<file path="src/rtl/sprite_loader.sv">
// Sprite image writer: takes a valid/ready word stream (width, height, pixels)
// and writes it row-major into sprite memory, one registered write per word.
module sprite_loader #(
  parameter int ADDR_W = 10,
  parameter int DATA_W = 16,
  parameter int DEPTH  = 1024
) (
  input  logic              clk,
  input  logic              rst,
  input  logic              start,
  input  logic              s_valid,
  input  logic [DATA_W-1:0] s_data,
  output logic              s_ready,
  output logic              wr_en,
  output logic [ADDR_W-1:0] wr_addr,
  output logic [DATA_W-1:0] wr_data,
  output logic [15:0]       sprite_width,
  output logic [15:0]       sprite_height,
  output logic              busy,
  output logic              done,
  output logic              err
);

  typedef enum logic [2:0] {
    IDLE,
    HDR_W,
    HDR_H,
    PIXELS,
    ERR
  } state_t;

  state_t            state_q;
  logic              s_ready_q;
  logic              wr_en_q;
  logic [ADDR_W-1:0] wr_addr_q;
  logic [DATA_W-1:0] wr_data_q;
  logic [15:0]       width_q;
  logic [15:0]       height_q;
  logic              busy_q;
  logic              done_q;
  logic              err_q;
  logic [ADDR_W-1:0] idx_q;
  logic [ADDR_W-1:0] rem_q;

  logic        xfer;
  logic [15:0] word_d;
  logic [31:0] prod_d;
  logic        size_bad_d;

  assign xfer   = s_valid & s_ready_q;
  assign word_d = s_data[15:0];
  // Full 32-bit product so huge headers cannot alias into a legal size
  assign prod_d = {16'd0, width_q} * {16'd0, word_d};
  assign size_bad_d = (width_q == 16'd0) || (word_d == 16'd0) ||
                      (prod_d > 32'(DEPTH - 2));

  always_ff @(posedge clk) begin
    if (!rst) begin
      state_q   <= IDLE;
      s_ready_q <= 1'b0;
      wr_en_q   <= 1'b0;
      wr_addr_q <= '0;
      wr_data_q <= '0;
      width_q   <= '0;
      height_q  <= '0;
      busy_q    <= 1'b0;
      done_q    <= 1'b0;
      err_q     <= 1'b0;
      idx_q     <= '0;
      rem_q     <= '0;
    end else begin
      wr_en_q <= xfer;
      done_q  <= 1'b0;
      if (xfer) begin
        wr_addr_q <= idx_q;
        wr_data_q <= s_data;
        idx_q     <= idx_q + 1'b1;
      end
      unique case (state_q)
        IDLE, ERR: begin
          if (start) begin
            state_q   <= HDR_W;
            s_ready_q <= 1'b1;
            busy_q    <= 1'b1;
            err_q     <= 1'b0;
            idx_q     <= '0;
          end
        end
        HDR_W: begin
          if (xfer) begin
            width_q <= word_d;
            state_q <= HDR_H;
          end
        end
        HDR_H: begin
          if (xfer) begin
            height_q <= word_d;
            if (size_bad_d) begin
              state_q   <= ERR;
              err_q     <= 1'b1;
              busy_q    <= 1'b0;
              s_ready_q <= 1'b0;
            end else begin
              rem_q   <= prod_d[ADDR_W-1:0];
              state_q <= PIXELS;
            end
          end
        end
        PIXELS: begin
          if (xfer) begin
            rem_q <= rem_q - 1'b1;
            if (rem_q == ADDR_W'(1)) begin
              state_q   <= IDLE;
              done_q    <= 1'b1;
              busy_q    <= 1'b0;
              s_ready_q <= 1'b0;
            end
          end
        end
        default: state_q <= IDLE;
      endcase
    end
  end

  assign s_ready       = s_ready_q;
  assign wr_en         = wr_en_q;
  assign wr_addr       = wr_addr_q;
  assign wr_data       = wr_data_q;
  assign sprite_width  = width_q;
  assign sprite_height = height_q;
  assign busy          = busy_q;
  assign done          = done_q;
  assign err           = err_q;

endmodule
</file>
<file path="config.mk">
export PLATFORM = asap7
export DESIGN_NAME = sprite_loader
export DESIGN_NICKNAME = d
export VERILOG_FILES = /design/src/rtl/sprite_loader.sv
export SDC_FILE = /design/constraint.sdc
export NUM_CORES = 1
export LEC_CHECK = 0
export BUFFER_PORTS_ARGS = -buffer_cell BUFx2_ASAP7_75t_R
export CORE_UTILIZATION = 25
export CORNER = BC
export DETAILED_ROUTE_END_ITERATION = 10
export GPL_ROUTABILITY_DRIVEN = 0
export GPL_TIMING_DRIVEN = 0
export PLACE_DENSITY_LB_ADDON = 0.3
export SLEW_MARGIN = 40
export SYNTH_ARGS = -nofsm -noshare
export SYNTH_HDL_FRONTEND = slang
export SYNTH_SLANG_ARGS = --single-unit
</file>
<file path="constraint.sdc">
# times in ps, capacitances in fF
create_clock -name clk -period 950 [get_ports clk]
set_input_delay 190 -clock clk [delete_from_list [all_inputs] [get_ports clk]]
set_output_delay 190 -clock clk [all_outputs]
set_load 1 [all_outputs]
</file>
======== After elaboration in Yosys (flattened, before gate mapping) ========
Index checks and enable logic that the tools add are counted.
word-level totals
  bits in registers ....................... 85
  input port bits ......................... 20
  output and inout port bits .............. 63
cells by class
  add/subtract/negate cells ............... 2
  multipliers ............................. 1
  order comparisons ....................... 1
  equality and inequality tests ........... 12
  mux-type cells .......................... 25
  bitwise operators ....................... 1
  reduce and logical (&&, ||, !) cells .... 16
operator list
  cell                                                                     number
  10-bit two-way mux                                                       6
  32-bit by 10-bit > comparator with 1-bit output (second input constant)  1
  16-bit zero test                                                         2
  16-bit by 16-bit multiplier with 32-bit output                           1
  10-bit one-hot mux with 2 select lines                                   1
  3-bit two-way mux                                                        6
  2-bit inequality test (second input constant)                            7
  3-bit one-hot mux with 4 select lines                                    1
  10-bit by 1-bit adder with 10-bit output (second input constant)         1
  10-bit by 1-bit == test with 1-bit output (second input constant)        1
  10-bit by 1-bit subtractor with 10-bit output (second input constant)    1
  1-bit two-way mux                                                        9
  4-bit AND reduction                                                      2
  3-bit by 2-bit == test with 1-bit output (second input constant)         2
  6-bit AND reduction                                                      1
  5-bit AND reduction                                                      1
  2-bit AND reduction                                                      2
  2-bit nonzero test                                                       2
  3-bit by 1-bit == test with 1-bit output (second input constant)         1
  3-bit == test (second input constant)                                    1
  3-bit zero test                                                          1
  1-bit one-hot mux with 3 select lines                                    1
  3-bit AND reduction                                                      1
  3-bit nonzero test                                                       1
  4 further kinds                                                          5

======== Logic depth before layout (Yosys ltp) ========
Gate-level depths: netlist (run 1).
  depth after elaboration ................. 6
  depth in mapped cells ................... 29
  mapped depth without buffers ............ 25

======== Worst setup path after synthesis (run 1) ========
OpenSTA, ideal clock, no wires.
  path type ............................... input to register
  from .................................... input s_data[1]
  to ...................................... register rem_q[0]
  library setup time ...................... 15.2 ps
  arrival ................................. 850.7 ps
  setup slack ............................. 84.2 ps
  stages on the path ...................... 26
  path buffers ............................ 2
  cell sequence ........................... BUFx2 -> BUFx2 -> AND2x2 -> FAx1 -> INVx1 -> FAx1 -> INVx1 -> FAx1 -> INVx1 -> FAx1 -> INVx1 -> FAx1 -> INVx1 -> FAx1 -> XOR2x2 -> AND4x1 -> AND3x1 -> OAI21x1 -> AO21x1 -> OA211x2 -> XNOR2x1 -> OR5x1 -> OR5x1 -> NAND2x2 -> AND3x1 -> OA31x2
between the ends
  longest elaborated chain between the ends .. 5
RTL lines
  element                                                                                     line    text
  start: declaration                                                                          12      input logic [DATA_W-1:0] s_data,
  16-bit by 16-bit multiplier with 32-bit output / 16-bit zero test (equally long branches)   53, 54
  32-bit by 10-bit > comparator with 1-bit output / 1-bit logical OR (equally long branches)  55, 54
  1-bit logical OR *                                                                          54      assign size_bad_d = (width_q == 16'd0) || (word_d == 16'd0) ||
  2-bit inequality test (no source line) *                                                    n/a
  4-bit AND reduction (no source line) *                                                      n/a
  end signal: assignment                                                                      104     rem_q <= prod_d[ADDR_W-1:0];
  end signal: assignment                                                                      111     rem_q <= rem_q - 1'b1;
  end: declaration                                                                            43      logic [ADDR_W-1:0] rem_q;
Mark *: on every way between the ends. The rest lies on a longest branch, timed or not.
A chain may end at the register's enable or synchronous reset.

======== Worst setup path in the final report (run 1) ========
  from .................................... input s_data[15]
  to ...................................... register rem_q[1]
The elaborated chain is that of the path after synthesis.

==> results of run 1 <==
Yosys cell counts (all sizes together):
master / count / area share (%)
OR5: 11 / 0.67
OA31: 8 / 0.92
INV: 377 / 8.7
OA22: 6 / 0.46
OR3: 27 / 1.2
OA211: 87 / 5.3
AOI221: 1 / 0.11
AOI21: 13 / 0.79
BUF: 95 / 3.8
OR2: 34 / 1.6
NAND3: 4 / 0.34
AND2: 248 / 11
DFFHQN: 85 / 13
OA221: 1 / 0.12
OAI21: 13 / 0.79
XOR2: 49 / 4.1
OA222: 1 / 0.092
NOR3: 5 / 0.42
NAND2: 93 / 4.3
AND4: 12 / 0.64
MAJ: 26 / 1.8
OAI22: 5 / 0.38
FA: 186 / 20
AOI22: 4 / 0.31
AO32: 4 / 0.24
AO22: 2 / 0.15
OA21: 31 / 1.7
AO211: 5 / 0.61
NOR2: 47 / 2.2
AO31: 1 / 0.12
XNOR2: 77 / 6.5
AO21: 65 / 3.0
OR4: 18 / 0.96
AND3: 49 / 2.2
AO221: 6 / 0.46
AND5: 7 / 0.43
AOI211: 5 / 0.46
stage by stage:
stage                     instance area (sq um)  setup WS [ps]  utilization [%]
after floorplan                             191           84.2                -
after global placement                      204          -14.6             26.9
after detailed placement                    204          -16.7             26.9
after CTS                                   208           30.4             27.3
after global routing                        208           2.18             27.3
final                                       208           28.1             27.3
kinds of logic (layout without fill, tap and decap cells):
kind of cell / after synthesis / after routing
buffers and inverters: 472 / 569
adder cells (fa/ha/maj): 212 / 212
AO/OA/AOI/OAI: 258 / 258
flip-flops: 85 / 85
AND/OR/NAND/NOR: 555 / 555
XOR/XNOR: 126 / 126
where the power goes:
part	internal, mW	switching [mW]
logic	0.244	0.300
registers	0.160	0.00761
clock network	0.0898	0.0550
state kept, by name, indices dropped and copies added, names as in the netlist:
| name | count |
|---|---|
| busy | 1 |
| done | 1 |
| err | 1 |
| idx_q | 10 |
| rem_q | 10 |
| sprite_height | 16 |
| sprite_width | 16 |
| state_q | 3 |
| wr_addr | 10 |
| wr_data | 16 |
| wr_en | 1 |
metal layers:
| layer | global-route usage, % | vias to the layer above |
|---|---|---|
| M4 | 1.86 | 47 |
| M5 | 0.804 | 0 |
| M2 | 17.4 | 8307 |
| M7 | 0 | - |
| M3 | 14.2 | 749 |
| M1 | - | 5096 |
| M6 | 0 | 0 |
area by class of cell:
type | instances | share of cell area, %
multi-input combinational | 1151 | 68.6
sequential | 85 | 11.9
tap | 256 | 3.60
inverter | 377 | 7.97
timing repair buffer | 81 | 2.84
buffer | 95 | 3.51
clock inverter | 3 | 0.147
clock buffer | 13 | 1.45
worst reg2reg max path: cells and delay by family (launching register included):
kind / cells / stage delay (ps)
buf+inv: 9 / 175
fa+ha+maj: 6 / 243
flops: 1 / 55
simple gates: 6 / 188
compound gates: 5 / 96
xor+xnor: 2 / 61
worst max-delay path by stage:
stage | startpoint | endpoint | slack [ps] | depth (start not counted)
2_1_floorplan | s_data[1] | rem_q[0]$_SDFFE_PN0P_ | 84 | 26
3_3_place_gp | s_data[15] | rem_q[0]$_SDFFE_PN0P_ | -15 | 27
3_5_place_dp | s_data[15] | rem_q[0]$_SDFFE_PN0P_ | -17 | 27
4_1_cts | s_data[15] | rem_q[0]$_SDFFE_PN0P_ | 30 | 27
5_1_grt | s_data[15] | rem_q[0]$_SDFFE_PN0P_ | 2 | 27
6_report | s_data[15] | rem_q[1]$_SDFFE_PN0P_ | 28 | 28
==> impl_metrics.py, run 1 <==
metrics = {
    "sta": {
        "min_period_ps": 922,
        "tightest_slew_ps": 131,
        "relSlewSlack_pct": 58.9,
        "finalMaxSlewViolations": 0,
        "rsz0062_at_grt": "false",
        "period_share_pct": 97.0,
        "hold_viol": 0,
        "fmax_mhz": 1080,
        "hold_ws_ps": 50.0,
        "skew_ps": 3.13,
        "fin_tns_setup_ps": 0,
        "setup_viol": 0,
    },
    "grt": {
        "grt_first_pass_wirelength_um": 7720,
        "grt_overflow": 0,
        "grt_pass1_vias": 13700,
        "grt_max_degree": 16,
        "gr-usage-all-layers_pct": 7.06,
    },
    "routing": {
        "drt_first_pass_iters": 4,
        "wl_m2_um": 2090,
        "wl_m4_um": 475,
        "routed_wl_um": 5090,
        "drc_errors": 0,
        "vias_per_cell": 6.89,
        "detail_route.wl_per_cell_um": 2.47,
        "wl_m3_um": 2450,
        "highest_layer": "M5",
        "ant_nets": 0,
        "vias": 14200,
        "drt_iter0_markers": 319,
    },
    "final_layout": {
        "final_cells": 2061,
        "multi_input_area_sq_um": 142,
        "final_common_cell": "INVx1",
        "diodes": 0,
        "drive_gt1_share_pct": 42.4,
        "fill_cells": 3568,
        "area_growth_syn_to_layout_pct": 8.73,
        "final_cell_mix": "376 x INVx1, 248 x AND2x2, 186 x FAx1",
        "nets": 2006,
        "seqCellArea_sq_um": 24.8,
    },
    "cts": {
        "htree_num_levels": 3,
        "clock-root-buffer": "BUFx8",
        "cts_sinks": 85,
        "cts_resized": 0,
        "clock_latency_ps": 43,
        "hold_buffers": 0,
        "cts_tree": "built",
        "cts_setup_buffers": 0,
        "clockBufferDepth": 2,
        "path_clk_slew_ps": 16,
        "cts_buffers": 9,
    },
    "critical_path": {
        "cp-end-kind": "flop",
        "start_kind": "input port",
        "r2r_start": "sprite_width[15]$_SDFFE_PN0P_",
        "rrSetupSlack_ps": 130,
        "crit_buf_inv": 9,
        "critPathMaxStageDelay_ps": 72,
        "crit_type": "input port to flop",
        "arrival_ps": 961,
        "path_max_fanout": 10,
        "cpMostUsedCell": "FAx1",
        "r2r.worst_path.cells": 28,
        "cp.required_ps": 989,
        "rr_endpoint": "rem_q[1]$_SDFFE_PN0P_",
        "crit_family": "adder cells",
        "cp_slowest_cell": "FAx1",
    },
    "floorplanning": {
        "dieWidth_um": 29.6,
        "ios": 83,
        "fp.dieArea_sq_um": 878,
        "num_rows": 102,
        "die-height_um": 29.6,
        "core_area_sq_um": 760,
        "initial_core_util_pct": 25.1,
    },
    "worst_hold_path": {
        "min_from": "idx_q[4]$_SDFF_PN0_",
        "hold_path_class": "flop to flop",
        "holdPathEnd": "idx_q[4]$_SDFF_PN0_",
        "hold_path_depth": 2,
    },
    "synth": {
        "synth_comb_area_leader": "simple AND/OR/NAND/NOR gates",
        "ys_seq_elements": 85,
        "synth.avg_cell_area_sq_um": 0.112,
        "yosysWarnings": 1,
        "synthXorXnorAreaFrac_pct": 10.6,
        "syn_nets": 1914,
        "yosysUniqueCellTypes": 44,
        "synth-compound-area-share_pct": 16.0,
        "synthCells": 1708,
        "syn-cell-area_sq_um": 191,
        "seq_area_frac_synth_pct": 13.0,
        "yosys.area_share.simple_pct": 26.3,
        "synth_adder_area_share_pct": 21.7,
    },
    "placement": {
        "dp_cells": 2045,
        "port_buffers": 81,
        "hpwlAfterDp_um": 4180,
    },
    "power_and_ir_drop": {
        "irDropWorstVdd_mv": 1.34,
        "p_leak_nw": 160,
        "power.density_nw_per_um2": 4120,
        "total_power_mw": 0.856,
    },
    "outcome": {
        "status": "finished clean",
    },
    "flow_run": {
        "cap_violations": 0,
    },
}
Note: power is estimated with default switching activity, not from simulation.
==> inputs of run 2 (changes only) <==
--- a/config.mk
+++ b/config.mk
@@ -6,12 +6,14 @@
 export NUM_CORES = 1
 export LEC_CHECK = 0
 export BUFFER_PORTS_ARGS = -buffer_cell BUFx2_ASAP7_75t_R
+export CORE_ASPECT_RATIO = 1.75
 export CORE_UTILIZATION = 25
 export CORNER = BC
 export DETAILED_ROUTE_END_ITERATION = 10
 export GPL_ROUTABILITY_DRIVEN = 0
 export GPL_TIMING_DRIVEN = 0
 export PLACE_DENSITY_LB_ADDON = 0.3
+export SKIP_CTS_REPAIR_TIMING = 1
 export SLEW_MARGIN = 40
 export SYNTH_ARGS = -nofsm -noshare
 export SYNTH_HDL_FRONTEND = slang
==> run 2 against run 1 <==
Effect of this change:
- non-clock buffer count is 6 higher
- combinational power is 2% higher
- clock-buffer cell count is 3 lower
- global-route usage is 0.12 points higher
- wire length is 3.1% higher
- setup slack worse by 3.6 ps
- die area is 0.49% higher
- first-iteration DRC count is 33% lower
- maximum frequency is 0.39% lower
- critical path depth is 1 lower
- highest routed layer unchanged
==> impl_metrics.py, run 2 (synthesis results as in run 1) <==
metrics = {
    "outcome": {
        "status": "finished clean",
    },
    "final_layout": {
        "drive_gt1_share_pct": 42.6,
        "final_cell_mix": "376 x INVx1, 248 x AND2x2, 186 x FAx1",
        "final_util_pct": 27.4,
        "fill_cells": 3578,
        "nets": 2012,
        "seqCellArea_sq_um": 24.8,
        "multi_input_area_sq_um": 142,
        "diodes": 0,
        "area_growth_syn_to_layout_pct": 8.99,
        "final_common_cell": "INVx1",
    },
    "routing": {
        "ant_nets": 0,
        "vias_per_cell": 6.77,
        "highest_layer": "M5",
        "detail_route.wl_per_cell_um": 2.52,
        "wl_m2_um": 1530,
        "wl_m4_um": 224,
        "drc_errors": 0,
        "wl_m3_um": 3360,
        "drt_first_pass_iters": 4,
        "vias": 14100,
        "drt_iter0_markers": 213,
        "routed_wl_um": 5250,
    },
    "cts": {
        "cts_tree": "built",
        "clock-root-buffer": "BUFx8",
        "clock_latency_ps": 42,
        "clockBufferDepth": 2,
        "cts_sinks": 85,
        "path_clk_slew_ps": 13,
        "cts_buffers": 9,
        "htree_num_levels": 3,
    },
    "critical_path": {
        "rr_endpoint": "rem_q[3]$_SDFFE_PN0P_",
        "crit_type": "input port to flop",
        "r2r.worst_path.cells": 29,
        "cp-end-kind": "flop",
        "r2r_start": "sprite_width[1]$_SDFFE_PN0P_",
        "rrSetupSlack_ps": 143,
        "start_kind": "input port",
        "path_max_fanout": 10,
        "arrival_ps": 963,
        "cp.required_ps": 988,
    },
    "power_and_ir_drop": {
        "p_leak_nw": 159,
        "power.density_nw_per_um2": 4010,
        "irDropWorstVdd_mv": 1.27,
        "total_power_mw": 0.835,
    },
    "floorplanning": {
        "fp.dieArea_sq_um": 883,
        "ios": 83,
        "dieWidth_um": 22.9,
        "initial_core_util_pct": 25.1,
        "core_area_sq_um": 760,
        "num_rows": 135,
        "die-height_um": 38.6,
    },
    "grt": {
        "grt_pass1_vias": 13900,
        "grt_max_degree": 17,
        "grt_overflow": 0,
        "grt_first_pass_wirelength_um": 7860,
        "gr-usage-all-layers_pct": 7.18,
    },
    "placement": {
        "hpwlAfterDp_um": 4570,
        "port_buffers": 81,
    },
    "worst_hold_path": {
        "hold_path_class": "flop to flop",
        "hold_path_depth": 2,
        "min_from": "rem_q[8]$_SDFFE_PN0P_",
        "holdPathEnd": "rem_q[8]$_SDFFE_PN0P_",
    },
    "sta": {
        "relSlewSlack_pct": 62.8,
        "fmax_mhz": 1080,
        "rsz0062_at_grt": "false",
        "skew_ps": 2.70,
        "tightest_slew_ps": 119,
        "hold_viol": 0,
        "setup_viol": 0,
        "min_period_ps": 925,
        "period_share_pct": 97.4,
        "finalMaxSlewViolations": 0,
    },
    "flow_run": {
        "cap_violations": 0,
    },
}
[run 2: changes by cell type in the layout (fill, tap and decap cells not counted), sizes merged]
| cell | previous run | this run |
|---|---|---|
| BUF | 189 | 192 |
| INV | 380 | 381 |
| CKINVDC | 0 | 2 |
[run 2: worst max path at each step]
stage / slack, ps / end / start / cells after the start
2_1_floorplan: 84 / rem_q[0]$_SDFFE_PN0P_ / s_data[1] / 26
3_3_place_gp: -25 / rem_q[0]$_SDFFE_PN0P_ / s_data[2] / 27
3_5_place_dp: -29 / rem_q[0]$_SDFFE_PN0P_ / s_data[2] / 27
4_1_cts: 22 / rem_q[2]$_SDFFE_PN0P_ / s_data[2] / 28
5_1_grt: 3 / rem_q[2]$_SDFFE_PN0P_ / s_data[1] / 27
6_report: 25 / rem_q[3]$_SDFFE_PN0P_ / s_data[1] / 27
[run 2: layer usage]
metal	vias up	track usage (%)
M1	5109	-
M2	8336	11.8
M3	562	19.5
M4	84	1.02
M5	0	1.44
M6	0	0
M7	-	0
[run 2: per-stage QoR]
step	TNS [ps]	setup WS (ps)	instances	hold WS, ps	area, sq um
2_1_floorplan	0	84.2	1708	44.7	191
3_3_place_gp	-218	-24.9	2059	47.8	205
3_5_place_dp	-274	-28.7	2059	48.1	205
4_1_cts	0	22.0	2075	48.4	208
5_1_grt	0	3.17	2081	50.3	208
6_report	0	24.5	2081	48.5	208
[run 2: worst max-delay path, stage by stage]
cell     delay, ps
BUFx2           18
BUFx2           28
BUFx2           32
NAND2x1         23
FAx1            62
FAx1            41
INVx1           14
FAx1            31
INVx1           15
FAx1            30
INVx1           13
FAx1            29
INVx1           14
FAx1            67
XOR2x2          42
AND4x1          27
AND3x1          21
OAI21x1         16
AO21x1          28
OA211x2         26
XNOR2x1         16
OR5x1           37
OR5x1           49
NAND2x2         29
BUFx12f         20
AOI21x1          9
OA21x2          17
[run 2: area by class of cell]
| cell class | instances | share of cell area, % |
|---|---|---|
| Multi-Input combinational cell | 1151 | 68.4 |
| Sequential cell | 85 | 11.9 |
| Inverter | 377 | 7.95 |
| Tap cell | 270 | 3.78 |
| Buffer | 95 | 3.50 |
| Timing Repair Buffer | 87 | 3.09 |
| Clock buffer | 10 | 0.869 |
| Clock inverter | 6 | 0.511 |
[run 2: where the power goes]
part           internal [mW]  switching (mW)
clock network         0.0554          0.0569
registers              0.160         0.00749
logic                  0.251           0.305
total                  0.466           0.369
==> inputs of run 3 (changes only) <==
==> constraint.sdc (replaced) <==
# times in ps, capacitances in fF
create_clock -name clk -period 950 [get_ports clk]
set_input_delay 47.5 -clock clk [delete_from_list [all_inputs] [get_ports clk]]
set_output_delay 47.5 -clock clk [all_outputs]
set_load 1 [all_outputs]
==> run 3 against run 2 <==
Effect of this change:
- final cell count shrank 0.29%
- clock-buffer cell count is the same
- via count shrank 0.18%
- register-to-register slack lost 21 ps
- hold slack lost 14 ps
- first-iteration DRC count grew 8.0%
- setup slack gained 98 ps
- maximum frequency grew 12%
- clock power is essentially flat
==> impl_metrics.py, run 3 (synthesis results as in run 1) <==
metrics = {
    "outcome": {
        "status": "finished clean",
    },
    "critical_path": {
        "arrival_ps": 866,
        "cp.required_ps": 988,
        "start_kind": "flop",
        "path_max_fanout": 10,
        "cp-end-kind": "flop",
        "cp_slowest_cell": "FAx1",
        "critPathMaxStageDelay_ps": 72,
        "crit_type": "flop to flop",
        "r2r.worst_path.cells": 28,
    },
    "grt": {
        "grt_first_pass_wirelength_um": 7860,
        "grt_overflow": 0,
        "gr-usage-all-layers_pct": 7.18,
        "grt_max_degree": 17,
        "grt_pass1_vias": 13900,
    },
    "final_layout": {
        "final_common_cell": "INVx1",
        "area_growth_syn_to_layout_pct": 8.72,
        "final_cell_mix": "376 x INVx1, 248 x AND2x2, 186 x FAx1",
        "diodes": 0,
        "nets": 2006,
        "drive_gt1_share_pct": 42.4,
    },
    "floorplanning": {
        "initial_core_util_pct": 25.1,
        "core_area_sq_um": 760,
        "num_rows": 135,
        "die-height_um": 38.6,
        "ios": 83,
        "fp.dieArea_sq_um": 883,
        "dieWidth_um": 22.9,
    },
    "cts": {
        "cts_tree": "built",
        "path_clk_slew_ps": 15,
        "clock_latency_ps": 42,
        "cts_sinks": 85,
        "htree_num_levels": 3,
        "clockBufferDepth": 2,
        "cts_buffers": 9,
        "clock-root-buffer": "BUFx8",
    },
    "power_and_ir_drop": {
        "irDropWorstVdd_mv": 1.27,
        "total_power_mw": 0.826,
        "p_leak_nw": 159,
        "power.density_nw_per_um2": 3980,
    },
    "placement": {
        "preCtsSetupSlack_ps": 114,
        "port_buffers": 81,
        "hpwlAfterDp_um": 4570,
    },
    "routing": {
        "drc_errors": 0,
        "vias": 14100,
        "detail_route.wl_per_cell_um": 2.52,
        "routed_wl_um": 5230,
        "drt_iter0_markers": 230,
        "ant_nets": 0,
        "drt_first_pass_iters": 4,
        "vias_per_cell": 6.78,
    },
    "sta": {
        "min_period_ps": 828,
        "hold_ws_ps": 34.4,
        "setup_viol": 0,
        "tightest_slew_ps": 119,
        "skew_ps": 2.73,
        "fin_tns_setup_ps": 0,
        "period_share_pct": 87.1,
        "fmax_mhz": 1210,
        "timing.final.ws_setup_ps": 122,
        "finalMaxSlewViolations": 0,
        "rsz0062_at_grt": "false",
        "hold_viol": 0,
        "relSlewSlack_pct": 62.8,
    },
    "flow_run": {
        "cap_violations": 0,
    },
    "worst_hold_path": {
        "hold_path_depth": 2,
        "hold_path_class": "input port to flop",
    },
}
## run 3: where the power goes
| group | switching [mW] | leakage, nW | total, mW | internal, mW |
|---|---|---|---|---|
| Combinational | 0.303 | 143 | 0.546 | 0.244 |
| Clock | 0.0568 | 2.12 | 0.112 | 0.0554 |
| Sequential | 0.00750 | 14.0 | 0.167 | 0.160 |
## run 3: stage by stage
step,area (sq um),instances,util [%]
after floorplan,191,1708,-
after detailed placement,205,2059,26.9
final,208,2075,27.3
after CTS,208,2075,27.3
after global placement,205,2059,26.9
after global routing,208,2075,27.3
## run 3: path summary, 6_finish.rpt
check	slack, ps	to	from
max	122	rem_q[3]$_SDFFE_PN0P_	sprite_width[15]$_SDFFE_PN0P_
min	34	wr_en$_SDFF_PN0_	rst
max reg2reg	122	rem_q[3]$_SDFFE_PN0P_	sprite_width[15]$_SDFFE_PN0P_
min reg2reg	48	rem_q[8]$_SDFFE_PN0P_	rem_q[8]$_SDFFE_PN0P_
## run 3: worst max-delay path: cells and delay by family (launching register included)
family                     cells  cell delay [ps]
AOI/OAI and AO/OA              5               97
DFF                            1               52
xor gates and xnor gates       2               61
buffers and inverters          9              163
and+or+nand+nor                6              186
adders and majority gates      6              246
## run 3: layout make-up
class                      instances  area, sq um
buffer                            95         7.29
clock buffer                      10         1.81
clock inverter                     6         1.06
fill                            3575          552
inverter                         377         16.5
multi-input combinational       1151          142
sequential                        85         24.8
tap                              270         7.87
timing repair buffer              81         5.90
## run 3: metal layers
layer / part of all wire, % / track usage, % / vias to the layer above / wire length, um
M1: - / - / 5098 / -
M2: 29 / 11.8 / 8316 / 1530
M3: 64 / 19.5 / 570 / 3350
M4: 4.4 / 1.02 / 82 / 231
M5: 2.4 / 1.44 / 0 / 127
M6: 0 / 0 / 0 / 0
M7: 0 / 0 / - / 0
